<file path="config.mk">
export PLATFORM = asap7
export DESIGN_NAME = voice_mixer
export DESIGN_NICKNAME = d
export VERILOG_FILES = /design/src/rtl/voice_mixer.sv
export SDC_FILE = /design/constraint.sdc
export NUM_CORES = 1
export LEC_CHECK = 0
export ABC_AREA = 1
export BUFFER_PORTS_ARGS = -buffer_cell BUFx2_ASAP7_75t_R
export CAP_MARGIN = 25
export CORE_ASPECT_RATIO = 1.4
export CORE_MARGIN = 1.2
export CORE_UTILIZATION = 44
export CORNER = TC
export DETAILED_ROUTE_END_ITERATION = 10
export GPL_TIMING_DRIVEN = 1
export PLACE_DENSITY = 0.67
export SLEW_MARGIN = 20
export SYNTH_ARGS = -nofsm -noshare
export SYNTH_HDL_FRONTEND = slang
export SYNTH_SLANG_ARGS = --single-unit
</file>
<file path="constraint.sdc">
# times in ps, capacitances in fF
create_clock -name clk -period 1850 [get_ports clk]
set_input_delay 370 -clock clk [delete_from_list [all_inputs] [get_ports clk]]
set_output_delay 370 -clock clk [all_outputs]
set_load 1 [all_outputs]
</file>
<file path="src/rtl/voice_mixer.sv">
// voice_mixer: serial gain-weighted mixer feeding the PmodI2S output stage.
//
// Once per SAMPLE_DIV clocks the voice, gain and enable inputs are captured.
// The voices are then accumulated one per cycle through a single multiplier,
// and the limited result is registered into sig with a one-cycle sample_valid.
//
// Ports:
//   clk           500 MHz system clock
//   rst_n         synchronous active-low reset
//   voices        packed signed 16-bit voices, voice i at [16i+15:16i]
//   gains         unsigned Q1.3 gain per voice (8 = unity), voice i at [4i+3:4i]
//   voice_en      per-voice enable; a disabled voice contributes zero
//   sig           signed mixed sample, held between updates
//   sample_valid  one-cycle pulse on each sig update
//   clip          set when the current sig was limited
//
// Optional build macro: MIX_SOFTCLIP_EN
//   defined   : magnitudes above SAT_KNEE are compressed 4:1 before the
//               16-bit hard limit; clip flags any magnitude above the knee
//   undefined : hard saturation only; SAT_KNEE is unused
module voice_mixer #(
    parameter int NUM_VOICES = 4,
    parameter int SAMPLE_DIV = 3200,
    parameter int SAT_KNEE   = 24576
) (
    input  logic                    clk,
    input  logic                    rst_n,
    input  logic [16*NUM_VOICES-1:0] voices,
    input  logic [4*NUM_VOICES-1:0]  gains,
    input  logic [NUM_VOICES-1:0]    voice_en,
    output logic [15:0]             sig,
    output logic                    sample_valid,
    output logic                    clip
);

    localparam int IW = $clog2(NUM_VOICES);
    localparam int AW = 18 + $clog2(NUM_VOICES) + 1;
    localparam int CW = $clog2(SAMPLE_DIV);

    localparam logic signed [AW-1:0] MAX_V = AW'(32767);
    localparam logic signed [AW-1:0] MIN_V = AW'(-32768);

    typedef enum logic [1:0] {
        IDLE,
        ACCUM,
        OUT
    } state_t;

    state_t state, state_nx;

    logic [CW-1:0]           count;
    logic                    tick;
    logic [16*NUM_VOICES-1:0] v_q;
    logic [4*NUM_VOICES-1:0]  g_q;
    logic [NUM_VOICES-1:0]    en_q;
    logic [IW-1:0]           idx;
    logic signed [AW-1:0]    acc;

    logic signed [15:0]      cur_v;
    logic [3:0]              cur_g;
    logic                    cur_en;
    logic signed [20:0]      v_ext;
    logic signed [20:0]      g_ext;
    logic signed [20:0]      prod;
    logic signed [17:0]      term;
    logic signed [AW-1:0]    addend;

    logic signed [AW-1:0]    shaped;
    logic                    over_knee;
    logic [15:0]             sat_sig;
    logic                    sat_hit;

    // Free-running sample divider
    always_ff @(posedge clk) begin
        if (!rst_n) begin
            count <= '0;
        end else if (tick) begin
            count <= '0;
        end else begin
            count <= count + 1'b1;
        end
    end

    assign tick = (count == CW'(SAMPLE_DIV - 1));

    // Single shared multiplier on the currently indexed snapshot voice
    always_comb begin
        cur_v  = v_q[int'(idx)*16 +: 16];
        cur_g  = g_q[int'(idx)*4 +: 4];
        cur_en = en_q[idx];
        v_ext  = {{5{cur_v[15]}}, cur_v};
        g_ext  = {17'b0, cur_g};
        prod   = v_ext * g_ext;
        // Arithmetic shift floors toward negative infinity
        term   = 18'(prod >>> 3);
        addend = cur_en ? {{(AW-18){term[17]}}, term} : '0;
    end

    // Output shaping and 16-bit limiting of the finished sum
    always_comb begin
        shaped    = acc;
        over_knee = 1'b0;
`ifdef MIX_SOFTCLIP_EN
        begin
            logic signed [AW-1:0] knee;
            logic signed [AW-1:0] mag;
            logic signed [AW-1:0] soft;
            knee = AW'(SAT_KNEE);
            mag  = acc[AW-1] ? -acc : acc;
            soft = knee + ((mag - knee) >>> 2);
            if (mag > knee) begin
                over_knee = 1'b1;
                shaped    = acc[AW-1] ? -soft : soft;
            end
        end
`endif
        sat_hit = 1'b0;
        sat_sig = shaped[15:0];
        if (shaped > MAX_V) begin
            sat_sig = 16'h7FFF;
            sat_hit = 1'b1;
        end else if (shaped < MIN_V) begin
            sat_sig = 16'h8000;
            sat_hit = 1'b1;
        end
    end

    always_ff @(posedge clk) begin
        if (!rst_n) begin
            state <= IDLE;
        end else begin
            state <= state_nx;
        end
    end

    always_comb begin
        state_nx = state;
        case (state)
            IDLE:    if (tick) state_nx = ACCUM;
            ACCUM:   if (idx == IW'(NUM_VOICES - 1)) state_nx = OUT;
            OUT:     state_nx = IDLE;
            default: state_nx = IDLE;
        endcase
    end

    always_ff @(posedge clk) begin
        if (!rst_n) begin
            v_q          <= '0;
            g_q          <= '0;
            en_q         <= '0;
            acc          <= '0;
            idx          <= '0;
            sig          <= '0;
            clip         <= 1'b0;
            sample_valid <= 1'b0;
        end else begin
            sample_valid <= 1'b0;
            case (state)
                IDLE: begin
                    if (tick) begin
                        v_q  <= voices;
                        g_q  <= gains;
                        en_q <= voice_en;
                        acc  <= '0;
                        idx  <= '0;
                    end
                end
                ACCUM: begin
                    acc <= acc + addend;
                    idx <= idx + 1'b1;
                end
                OUT: begin
                    sig          <= sat_sig;
                    clip         <= sat_hit | over_knee;
                    sample_valid <= 1'b1;
                end
                default: ;
            endcase
        end
    end

    // The divider period leaves room for a full ACCUM/OUT pass between ticks
    a_tick_idle : assert property (@(posedge clk) disable iff (!rst_n)
        tick |-> state == IDLE);

    a_params : assert property (@(posedge clk)
        NUM_VOICES >= 2 && NUM_VOICES <= 16 &&
        SAMPLE_DIV > NUM_VOICES + 2 &&
        SAT_KNEE > 0 && SAT_KNEE < 32768);

endmodule

</file>
==> summary.txt, run 1 <==
Layout area overhead = 10.1%
Initial Util = 44.6%
final worst setup slack = 852 ps
Post-Synthesis Cells = 1181
most frequent cell after synthesis = NAND2x1
leakage power = 157 nW
WP data required = 1922 ps
overall routing resource usage = 7.79%
RSZ-0062 raised after global routing = no
first drt pass iteration count = 4
Max Clk Rate = 1000 MHz
CTS Buffer Depth = 2
total of max-cap violations = 0
die width = 17.6 µm
crit path capture type = flop
PortBufs = 103
GRT Residual Overflow = 0
CTS buffer count = 17
Post-Place Setup Slack = 851 ps
Primary FF master, synth = DFFHQNx1
CP Class = reg2reg
Synth top cells by count = NAND2x1 (180), DFFHQNx1 (139), INVx1 (137)
Yosys top cell area share = 28.6%
WL M3 = 1.31 mm
Sw Share = 21.4%
fillers = 1635
Worst-path clk slew = 16 ps
Ports = 104
Antenna Violating Nets Remaining = 0
Core Area = 317 µm²
yosys warns = 1
Ant. Diodes = 0
synthesis-stage register bit count = 139
wl on M2 = 1.02 mm
CP Launch Type = flop
Critical Path Slowest Stage Cell = DFFHQNx2
setup repair bufs after CTS = 0
Final min period = 998 ps
maximum VDD drop = 0.618 mV
largest net degree at the start of global routing = 93
Worst EP arrival = 1070 ps
most used cell along the critical path = FAx1
area post-placement = 149 µm²
M4 routed WL = 175 µm
Hold Buf Count CTS = 0
# rows = 78
Die Area = 415 µm²
total number of vias = 9645
initial DRC count = 176
setup violators final = 0
Crit Path Max Fanout = 45
synth top area cells = DFFHQNx1 (29%), NAND2x1 (11%), OA211x2 (7.3%)
HPWL Detailed = 2.03 mm
vias per cell = 6.79
CP peak stage delay = 143 ps
Avg WL per Cell = 1.81 µm
Worst-Margin Slew = 238 ps
cell-internal power = 0.000152 W
Clk Latency, worst-skew pair = 89 ps
Root Driver = BUFx4
async set-reset flop share out of synthesis = 0%
Final Max Tran Viols = 0
Seq/Total Area, Yosys = 28.6%
TNS Setup = 0 ps
Routed WL = 2.57 mm
final instance area = 156 µm²
vias in the first global route = 9129
routability cong. = 0.574
Syn Area/Cell = 0.120 µm²
Die H = 23.6 µm
Hold Crit Class = reg2reg
synthesized cell area = 142 µm²
# H-tree levels = 4
Tcrit/Tclk final = 53.9%
PostCTS Resize Cnt = 0
clock power share = 51.1%
total power = 0.000193 W
combinational fraction of design power = 2.6%
first-pass GRT wire length = 4.30 mm
fraction of layout cells with a size suffix above 1 = 29.6%
TritonCTS clock tree = built
status = complete, no violations
sequential share of power = 46.3%
nets = 1368
Mapped Nets = 1298
Distinct cells, synth = 36
Worst Skew = 7.24 ps
top cell type by total area after synthesis = DFFHQNx1
area taken by multi-input logic gates = 89.9 µm²
pwr dens = 1240 nW/µm²
P_sw = 0.0000413 W
# DRC = 0
Final Hold Vio Count = 0
utilization after layout = 49.1%
total area of sequential cells = 40.5 µm²
CTS sink count = 139
Rel. slew slack = 25.5%
[area by class of cell]
| type | instances | area share, % |
|---|---|---|
| well taps | 156 | 2.92 |
| clock buffers | 23 | 3.23 |
| multi-input cells | 845 | 57.7 |
| clock inverters | 9 | 0.664 |
| flip-flops and latches | 139 | 26.0 |
| inverters | 140 | 4.08 |
| repair buffers | 108 | 5.40 |
[layout by cell type, fill, tap and decap left out, types with 5 or more instances in the layout]
master	netlist	layout
AND2x2	68	68
NOR3x1	9	9
NAND3x1	10	10
DFFHQNx1	139	138
FAx1	31	31
BUFx2	50	105
INVx1	137	136
OAI22x1	8	8
OR2x2	8	8
AO21x1	116	116
XOR2x2	38	38
AOI21x1	50	50
OA211x2	88	88
AO32x1	13	13
NOR2x1	95	95
XNOR2x2	5	5
NOR2x2	5	5
AND3x1	22	22
OAI21x1	65	65
NAND2x1	180	180
BUFx10	0	17
OR3x1	8	8
OA21x2	12	12
[stage by stage]
stage | std cells | hold slack [ps]
6_report | 1420 | 62.6
5_1_grt | 1420 | 64.3
4_1_cts | 1418 | 62.3
3_5_place_dp | 1386 | 62.1
3_3_place_gp | 1386 | 62.4
2_1_floorplan | 1181 | 57.4
[sequential cells by signal, indices dropped and copies added, names as in the netlist]
register	flops
acc	21
en_q	4
clip	1
v_q	64
sample_valid	1
sig	16
state	2
idx	2
count	12
g_q	16
[cells by family (layout without fill, tap and decap cells)]
| logic type | after synthesis | after routing | synth area share (%) |
|---|---|---|---|
| compound gates | 354 | 354 | 26.9 |
| flops | 139 | 139 | 28.6 |
| buf+inv | 197 | 280 | 7.84 |
| xor+xnor | 45 | 45 | 5.12 |
| simple gates | 414 | 414 | 27.0 |
| fa+ha+maj | 32 | 32 | 4.56 |
[path summary, 6_finish.rpt]
path | from | endpoint | slack (ps) | cells past startpoint
max | idx[0] | acc[19] | 852 | 25
max reg2reg | idx[0] | acc[19] | 852 | 25
min reg2reg | acc[16] | acc[16] | 63 | 1
min | acc[16] | acc[16] | 63 | 1
[routing by layer]
layer  GRT usage, %  share of wire [%]  vias to the layer above
M4             2.24                6.8                       51
M6                0                  0                        0
M2             17.4                 40                     5259
M5             2.41                2.6                        0
M7                0                  0                        -
M1                -                  -                     3974
M3             15.9                 51                      361
[worst max-delay path: cells and delay by family (launching register included)]
kind            cells  cell delay, ps
simple gates        9             273
fa+ha+maj           5             252
buf+inv             4             140
flops               1             143
compound gates      7             156
[power groups by stage]
| stage | Sequential (W) | Clock [W] | Combinational [W] |
|---|---|---|---|
| 4_1_cts | 0.0000895 | 0.0000995 | 0.00000509 |
| 6_report | 0.0000895 | 0.0000987 | 0.00000505 |
| 2_1_floorplan | 0.0000924 | 0 | 0.00000193 |
| 3_3_place_gp | 0.0000925 | 0 | 0.00000510 |
| 3_5_place_dp | 0.0000925 | 0 | 0.00000509 |
| 5_1_grt | 0.0000893 | 0.000103 | 0.00000534 |
Note: power is estimated with default switching activity, not from simulation.
==> run 2: changes to the inputs <==
ABC_AREA = 0   (was 1)
clock period = 960 ps   (was 1850 ps; I/O delays follow)
==> run 2 against run 1 <==
Compared with the run above:
- wire length grew 13%
- combinational power rose by 120%
- fmax is 7.3% higher
- sequential share of layout area shrank 0.75 points
- critical path type unchanged
- global-route usage up 0.47 points
- largest power group unchanged
==> summary.txt, run 2 <==
overall routing resource usage = 8.26%
Die H = 23.9 µm
first drt pass iteration count = 6
maximum VDD drop = 1.13 mV
leakage power = 171 nW
Rel. slew slack = 30.0%
first-pass GRT wire length = 4.61 mm
Sw Share = 22.2%
total of max-cap violations = 0
async set-reset flop share out of synthesis = 0%
Worst EP arrival = 993 ps
TritonCTS clock tree = built
clock power share = 49.8%
most frequent cell after synthesis = NAND2x1
synthesis-stage register bit count = 139
WP data required = 1024 ps
P_sw = 0.0000818 W
Mapped Nets = 1260
Antenna Violating Nets Remaining = 0
Layout area overhead = 10.8%
Tcrit/Tclk final = 96.8%
commonest non-fill, non-tap cells in the layout = NAND2x1 (153), DFFHQNx1 (138), OA211x2 (118), INVx1 (106), BUFx2 (105)
yosys warns = 1
total number of vias = 10100
total power = 0.000368 W
HPWL Detailed = 2.21 mm
Core Area = 322 µm²
initial DRC count = 261
Routed WL = 2.91 mm
crit path capture type = flop
pwr dens = 2290 nW/µm²
CTS buffer count = 17
largest net degree at the start of global routing = 169
CTS Buffer Depth = 2
nets = 1339
RSZ-0062 raised after global routing = no
Final Hold Vio Count = 0
fillers = 1650
sequential share of power = 47.1%
Distinct cells, synth = 46
Post-Synthesis Cells = 1143
utilization after layout = 49.9%
Final min period = 930 ps
# rows = 78
Biggest register = v_q
Ports = 104
Post-Place Setup Slack = 13.6 ps
Worst Skew = 6.66 ps
Worst-Margin Slew = 224 ps
CP Class = reg2reg
CTS sink count = 139
# DRC = 0
Worst-path clk slew = 16 ps
Yosys top cell area share = 28.0%
GRT Residual Overflow = 0
Final Max Tran Viols = 0
commonest non-fill, non-tap cell in the layout = NAND2x1
die width = 17.7 µm
Hold Crit Class = reg2reg
area taken by multi-input logic gates = 93.4 µm²
Seq/Total Area, Yosys = 28.0%
max reg flops = 64
fin cells = 1391
CP Launch Type = flop
Synth top cells by count = NAND2x1 (153), DFFHQNx1 (139), OA211x2 (118)
setup violators final = 0
Hold Buf Count CTS = 0
vias per cell = 7.25
Primary FF master, synth = DFFHQNx1
top cell type by total area after synthesis = DFFHQNx1
combinational fraction of design power = 3.1%
Max Clk Rate = 1080 MHz
routability cong. = 0.593
Root Driver = BUFx4
Regs by FF count = v_q x64, acc x21
Crit Path Max Fanout = 22
vias in the first global route = 9322
Avg WL per Cell = 2.09 µm
synthesized cell area = 145 µm²
# H-tree levels = 4
PortBufs = 103
final worst setup slack = 30.4 ps
placed cells = 1348
status = complete, no violations
CP peak stage delay = 74 ps
Initial Util = 45.0%
Die Area = 423 µm²
total area of sequential cells = 40.5 µm²
synth top area cells = DFFHQNx1 (28%), OA211x2 (9.5%), NAND2x1 (9.2%)
Syn Area/Cell = 0.127 µm²
TNS Setup = 0 ps
Ant. Diodes = 0
Clk Latency, worst-skew pair = 86 ps
fraction of layout cells with a size suffix above 1 = 42.3%
cell-internal power = 0.000286 W
Critical Path Slowest Stage Cell = DFFHQNx2
-- run 2: layer usage --
metal  vias to the layer above  GRT usage, %  wire [µm]  part of all wire (%)
M5                           0          1.84         59                   2.0
M3                         400          17.7       1510                    52
M6                           0             0          0                     0
M4                          58          2.23        178                   6.1
M7                           -             0          0                     0
M2                        5621          18.1       1160                    40
M1                        4008             -          -                     -
-- run 2: layout make-up --
| cell class | count | share of cell area [%] |
|---|---|---|
| clock buffers | 24 | 2.97 |
| clock inverters | 8 | 0.763 |
| inverters | 108 | 2.96 |
| multi-input cells | 822 | 58.2 |
| flip-flops and latches | 139 | 25.3 |
| well taps | 156 | 2.84 |
| repair buffers | 134 | 7.01 |
-- run 2: cell families (layout without fill, tap and decap cells) --
kind of cell | Yosys count | after routing | synth area share [%]
simple gates | 382 | 382 | 24.2
compound gates | 319 | 319 | 26.1
fa+ha+maj | 48 | 48 | 5.91
buf+inv | 182 | 274 | 7.56
flops | 139 | 139 | 28.0
xor+xnor | 73 | 73 | 8.15
-- run 2: metrics by stage --
stage | hold WS (ps) | instance area, µm²
2_1_floorplan | 56.4 | 145
3_5_place_dp | 65.4 | 153
4_1_cts | 66.1 | 159
6_report | 66.1 | 160
5_1_grt | 68.1 | 160
3_3_place_gp | 65.2 | 153
-- run 2: path summary, 6_finish.rpt --
path / start / end / slack, ps / depth (start not counted)
worst max-delay path: idx[0] / acc[17] / 30 / 30
worst min-delay path: count[5] / count[5] / 66 / 2
worst max register to register: idx[0] / acc[17] / 30 / 30
worst min register to register: count[5] / count[5] / 66 / 2
-- run 2: timing repair --
| item | 4_1_cts | 5_1_grt |
|---|---|---|
| endpoints found under the setup margin | 0 | 6 |
| setup buffers | 0 | 9 |
| resized for setup | 0 | 5 |
-- run 2: worst max-delay path: cells and delay by family (launching register included) --
family	cells	cell delay (ps)
flip-flops	1	74
AND/OR/NAND/NOR	6	148
XOR/XNOR	4	140
buffers and inverters	5	106
AO/OA/AOI/OAI	10	261
adder cells (fa/ha/maj)	5	173
-- run 2: power groups by stage --
stage,Sequential [W],Combinational (W),Clock [W]
final,0.000173,0.0000113,0.000183
after global routing,0.000173,0.0000119,0.000191
after CTS,0.000173,0.0000114,0.000184
after detailed placement,0.000179,0.0000114,0
after global placement,0.000179,0.0000114,0
after floorplan,0.000179,0.00000546,0
==> run 3: changes to the inputs <==
CELL_PAD_IN_SITES_DETAIL_PLACEMENT = 0   (was not set)
CELL_PAD_IN_SITES_GLOBAL_PLACEMENT = 2   (was not set)
CORE_ASPECT_RATIO = 1.1   (was 1.4)
CORE_UTILIZATION = 40   (was 44)
PLACE_DENSITY = 0.86   (was 0.67)
==> run 3 against run 2 <==
Compared with the run above:
- sequential power hardly changed
- first-iteration DRC count is 10% lower
- die area is 8.5% higher
- wire length is 0.93% lower
- cell area is 0.45% lower
- critical endpoint unchanged
- critical path type unchanged
- via count is 1.6% lower
- sequential share of layout area is 0.11 points higher
- critical path depth is 1 lower
- clock-buffer cell count is 1 lower
==> summary.txt, run 3 (same netlist as run 2, synthesis figures left out) <==
status = complete, no violations
cell family with most CP delay = compound AO/OA/AOI/OAI gates
RSZ-0062 raised after global routing = no
CP Class = reg2reg
Ant. Diodes = 0
Final Hold Vio Count = 0
leakage power = 170 nW
setup violators final = 0
Critical Path Slowest Stage Cell = DFFHQNx2
Final min period = 922 ps
largest net degree at the start of global routing = 152
CTS Buffer Depth = 2
Worst-path clk slew = 17 ps
PortBufs = 103
CP peak stage delay = 73 ps
final worst setup slack = 37.8 ps
Routed WL = 2.88 mm
Initial Util = 40.6%
# H-tree levels = 4
first-pass GRT wire length = 4.60 mm
Ports = 104
Tcrit/Tclk final = 96.1%
max reg flops = 64
Clk Latency, worst-skew pair = 88 ps
Regs by FF count = v_q x64, acc x21
total of max-cap violations = 0
first drt pass iteration count = 4
final instance area = 160 µm²
Fin Hold WS = 66.1 ps
routability cong. = 0.556
Die Area = 459 µm²
GRT Residual Overflow = 0
nets = 1342
most used cell along the critical path = FAx1
CTS sink count = 139
utilization after layout = 44.8%
CP Launch Type = flop
WP buf/inv = 5
commonest non-fill, non-tap cells in the layout = NAND2x1 (153), DFFHQNx1 (138), OA211x2 (118), BUFx2 (107), INVx1 (106)
HPWL Detailed = 2.21 mm
# rows = 73
Core Area = 357 µm²
vias in the first global route = 9121
area post-placement = 153 µm²
Final Max Tran Viols = 0
Root Driver = BUFx4
# DRC = 0
Biggest register = v_q
maximum VDD drop = 1.06 mV
Worst EP arrival = 987 ps
initial DRC count = 235
Avg WL per Cell = 2.08 µm
TNS Setup = 0 ps
vias per cell = 7.17
overall routing resource usage = 7.57%
die width = 20.5 µm
Rel. slew slack = 26.6%
CTS buffer count = 17
fraction of layout cells with a size suffix above 1 = 42.6%
Antenna Violating Nets Remaining = 0
Hold Crit Class = reg2reg
Worst Skew = 6.60 ps
pwr dens = 2210 nW/µm²
Max Clk Rate = 1080 MHz
Crit Path Max Fanout = 14
Die H = 22.4 µm
WP data required = 1025 ps
commonest non-fill, non-tap cell in the layout = NAND2x1
total number of vias = 9929
TritonCTS clock tree = built
Worst-Margin Slew = 235 ps
Layout area overhead = 10.3%
crit path capture type = flop
Post-Place Setup Slack = 7.70 ps
run 3: cell types whose count changed in the layout (fill, tap and decap cells not counted), moves of 2 or more:
cell    before  now
AO21x1      58   56
AO21x2       3    6
BUFx10      21   19
BUFx2      105  107
BUFx6f       1    4
INVx5        5    2
INVx6        0    2
run 3: what timing repair did:
item | CTS | global route
hold buffers | 0 | 0
pin swaps | 1 | 5
setup buffers | 1 | 10
gates resized for setup | 0 | 3
cloned | 0 | 1
setup endpoints to repair | 1 | 7
run 3: final cells by class:
| class | instances | area [µm²] |
|---|---|---|
| clock buffer | 23 | 4.11 |
| clock inverter | 9 | 1.55 |
| fill | 1849 | 197 |
| multi-input combinational | 823 | 93.4 |
| timing repair buffer | 136 | 11.1 |
| inverter | 108 | 4.75 |
| tap | 146 | 4.26 |
| sequential | 139 | 40.5 |
run 3: power by group:
group / switching (W) / total (W) / internal [W] / leakage (nW)
clock: 0.0000766 / 0.000169 / 0.0000921 / 7.13
sequential: 0.000000660 / 0.000173 / 0.000172 / 30.5
combinational: 0.00000526 / 0.0000112 / 0.00000584 / 132
run 3: worst paths after layout:
check,start,to,slack [ps],cells after the start
setup / recovery,idx[0],acc[17],38,29
hold / removal,acc[12],acc[12],66,1
setup reg to reg,idx[0],acc[17],38,29
hold reg to reg,acc[12],acc[12],66,1
run 3: stage by stage:
stage	power, W	cells
6_report	0.000353	1384
5_1_grt	0.000361	1384
4_1_cts	0.000355	1372
3_5_place_dp	0.000190	1339
3_3_place_gp	0.000190	1339
2_1_floorplan	0.000184	1143
run 3: per-layer routing:
metal,vias to the layer above,global-route usage [%],wire length [µm]
M5,0,1.75,52
M2,5537,18.0,1270
M6,0,0,0
M3,322,14.7,1400
M1,4018,-,-
M7,-,0,0
M4,52,2.42,165
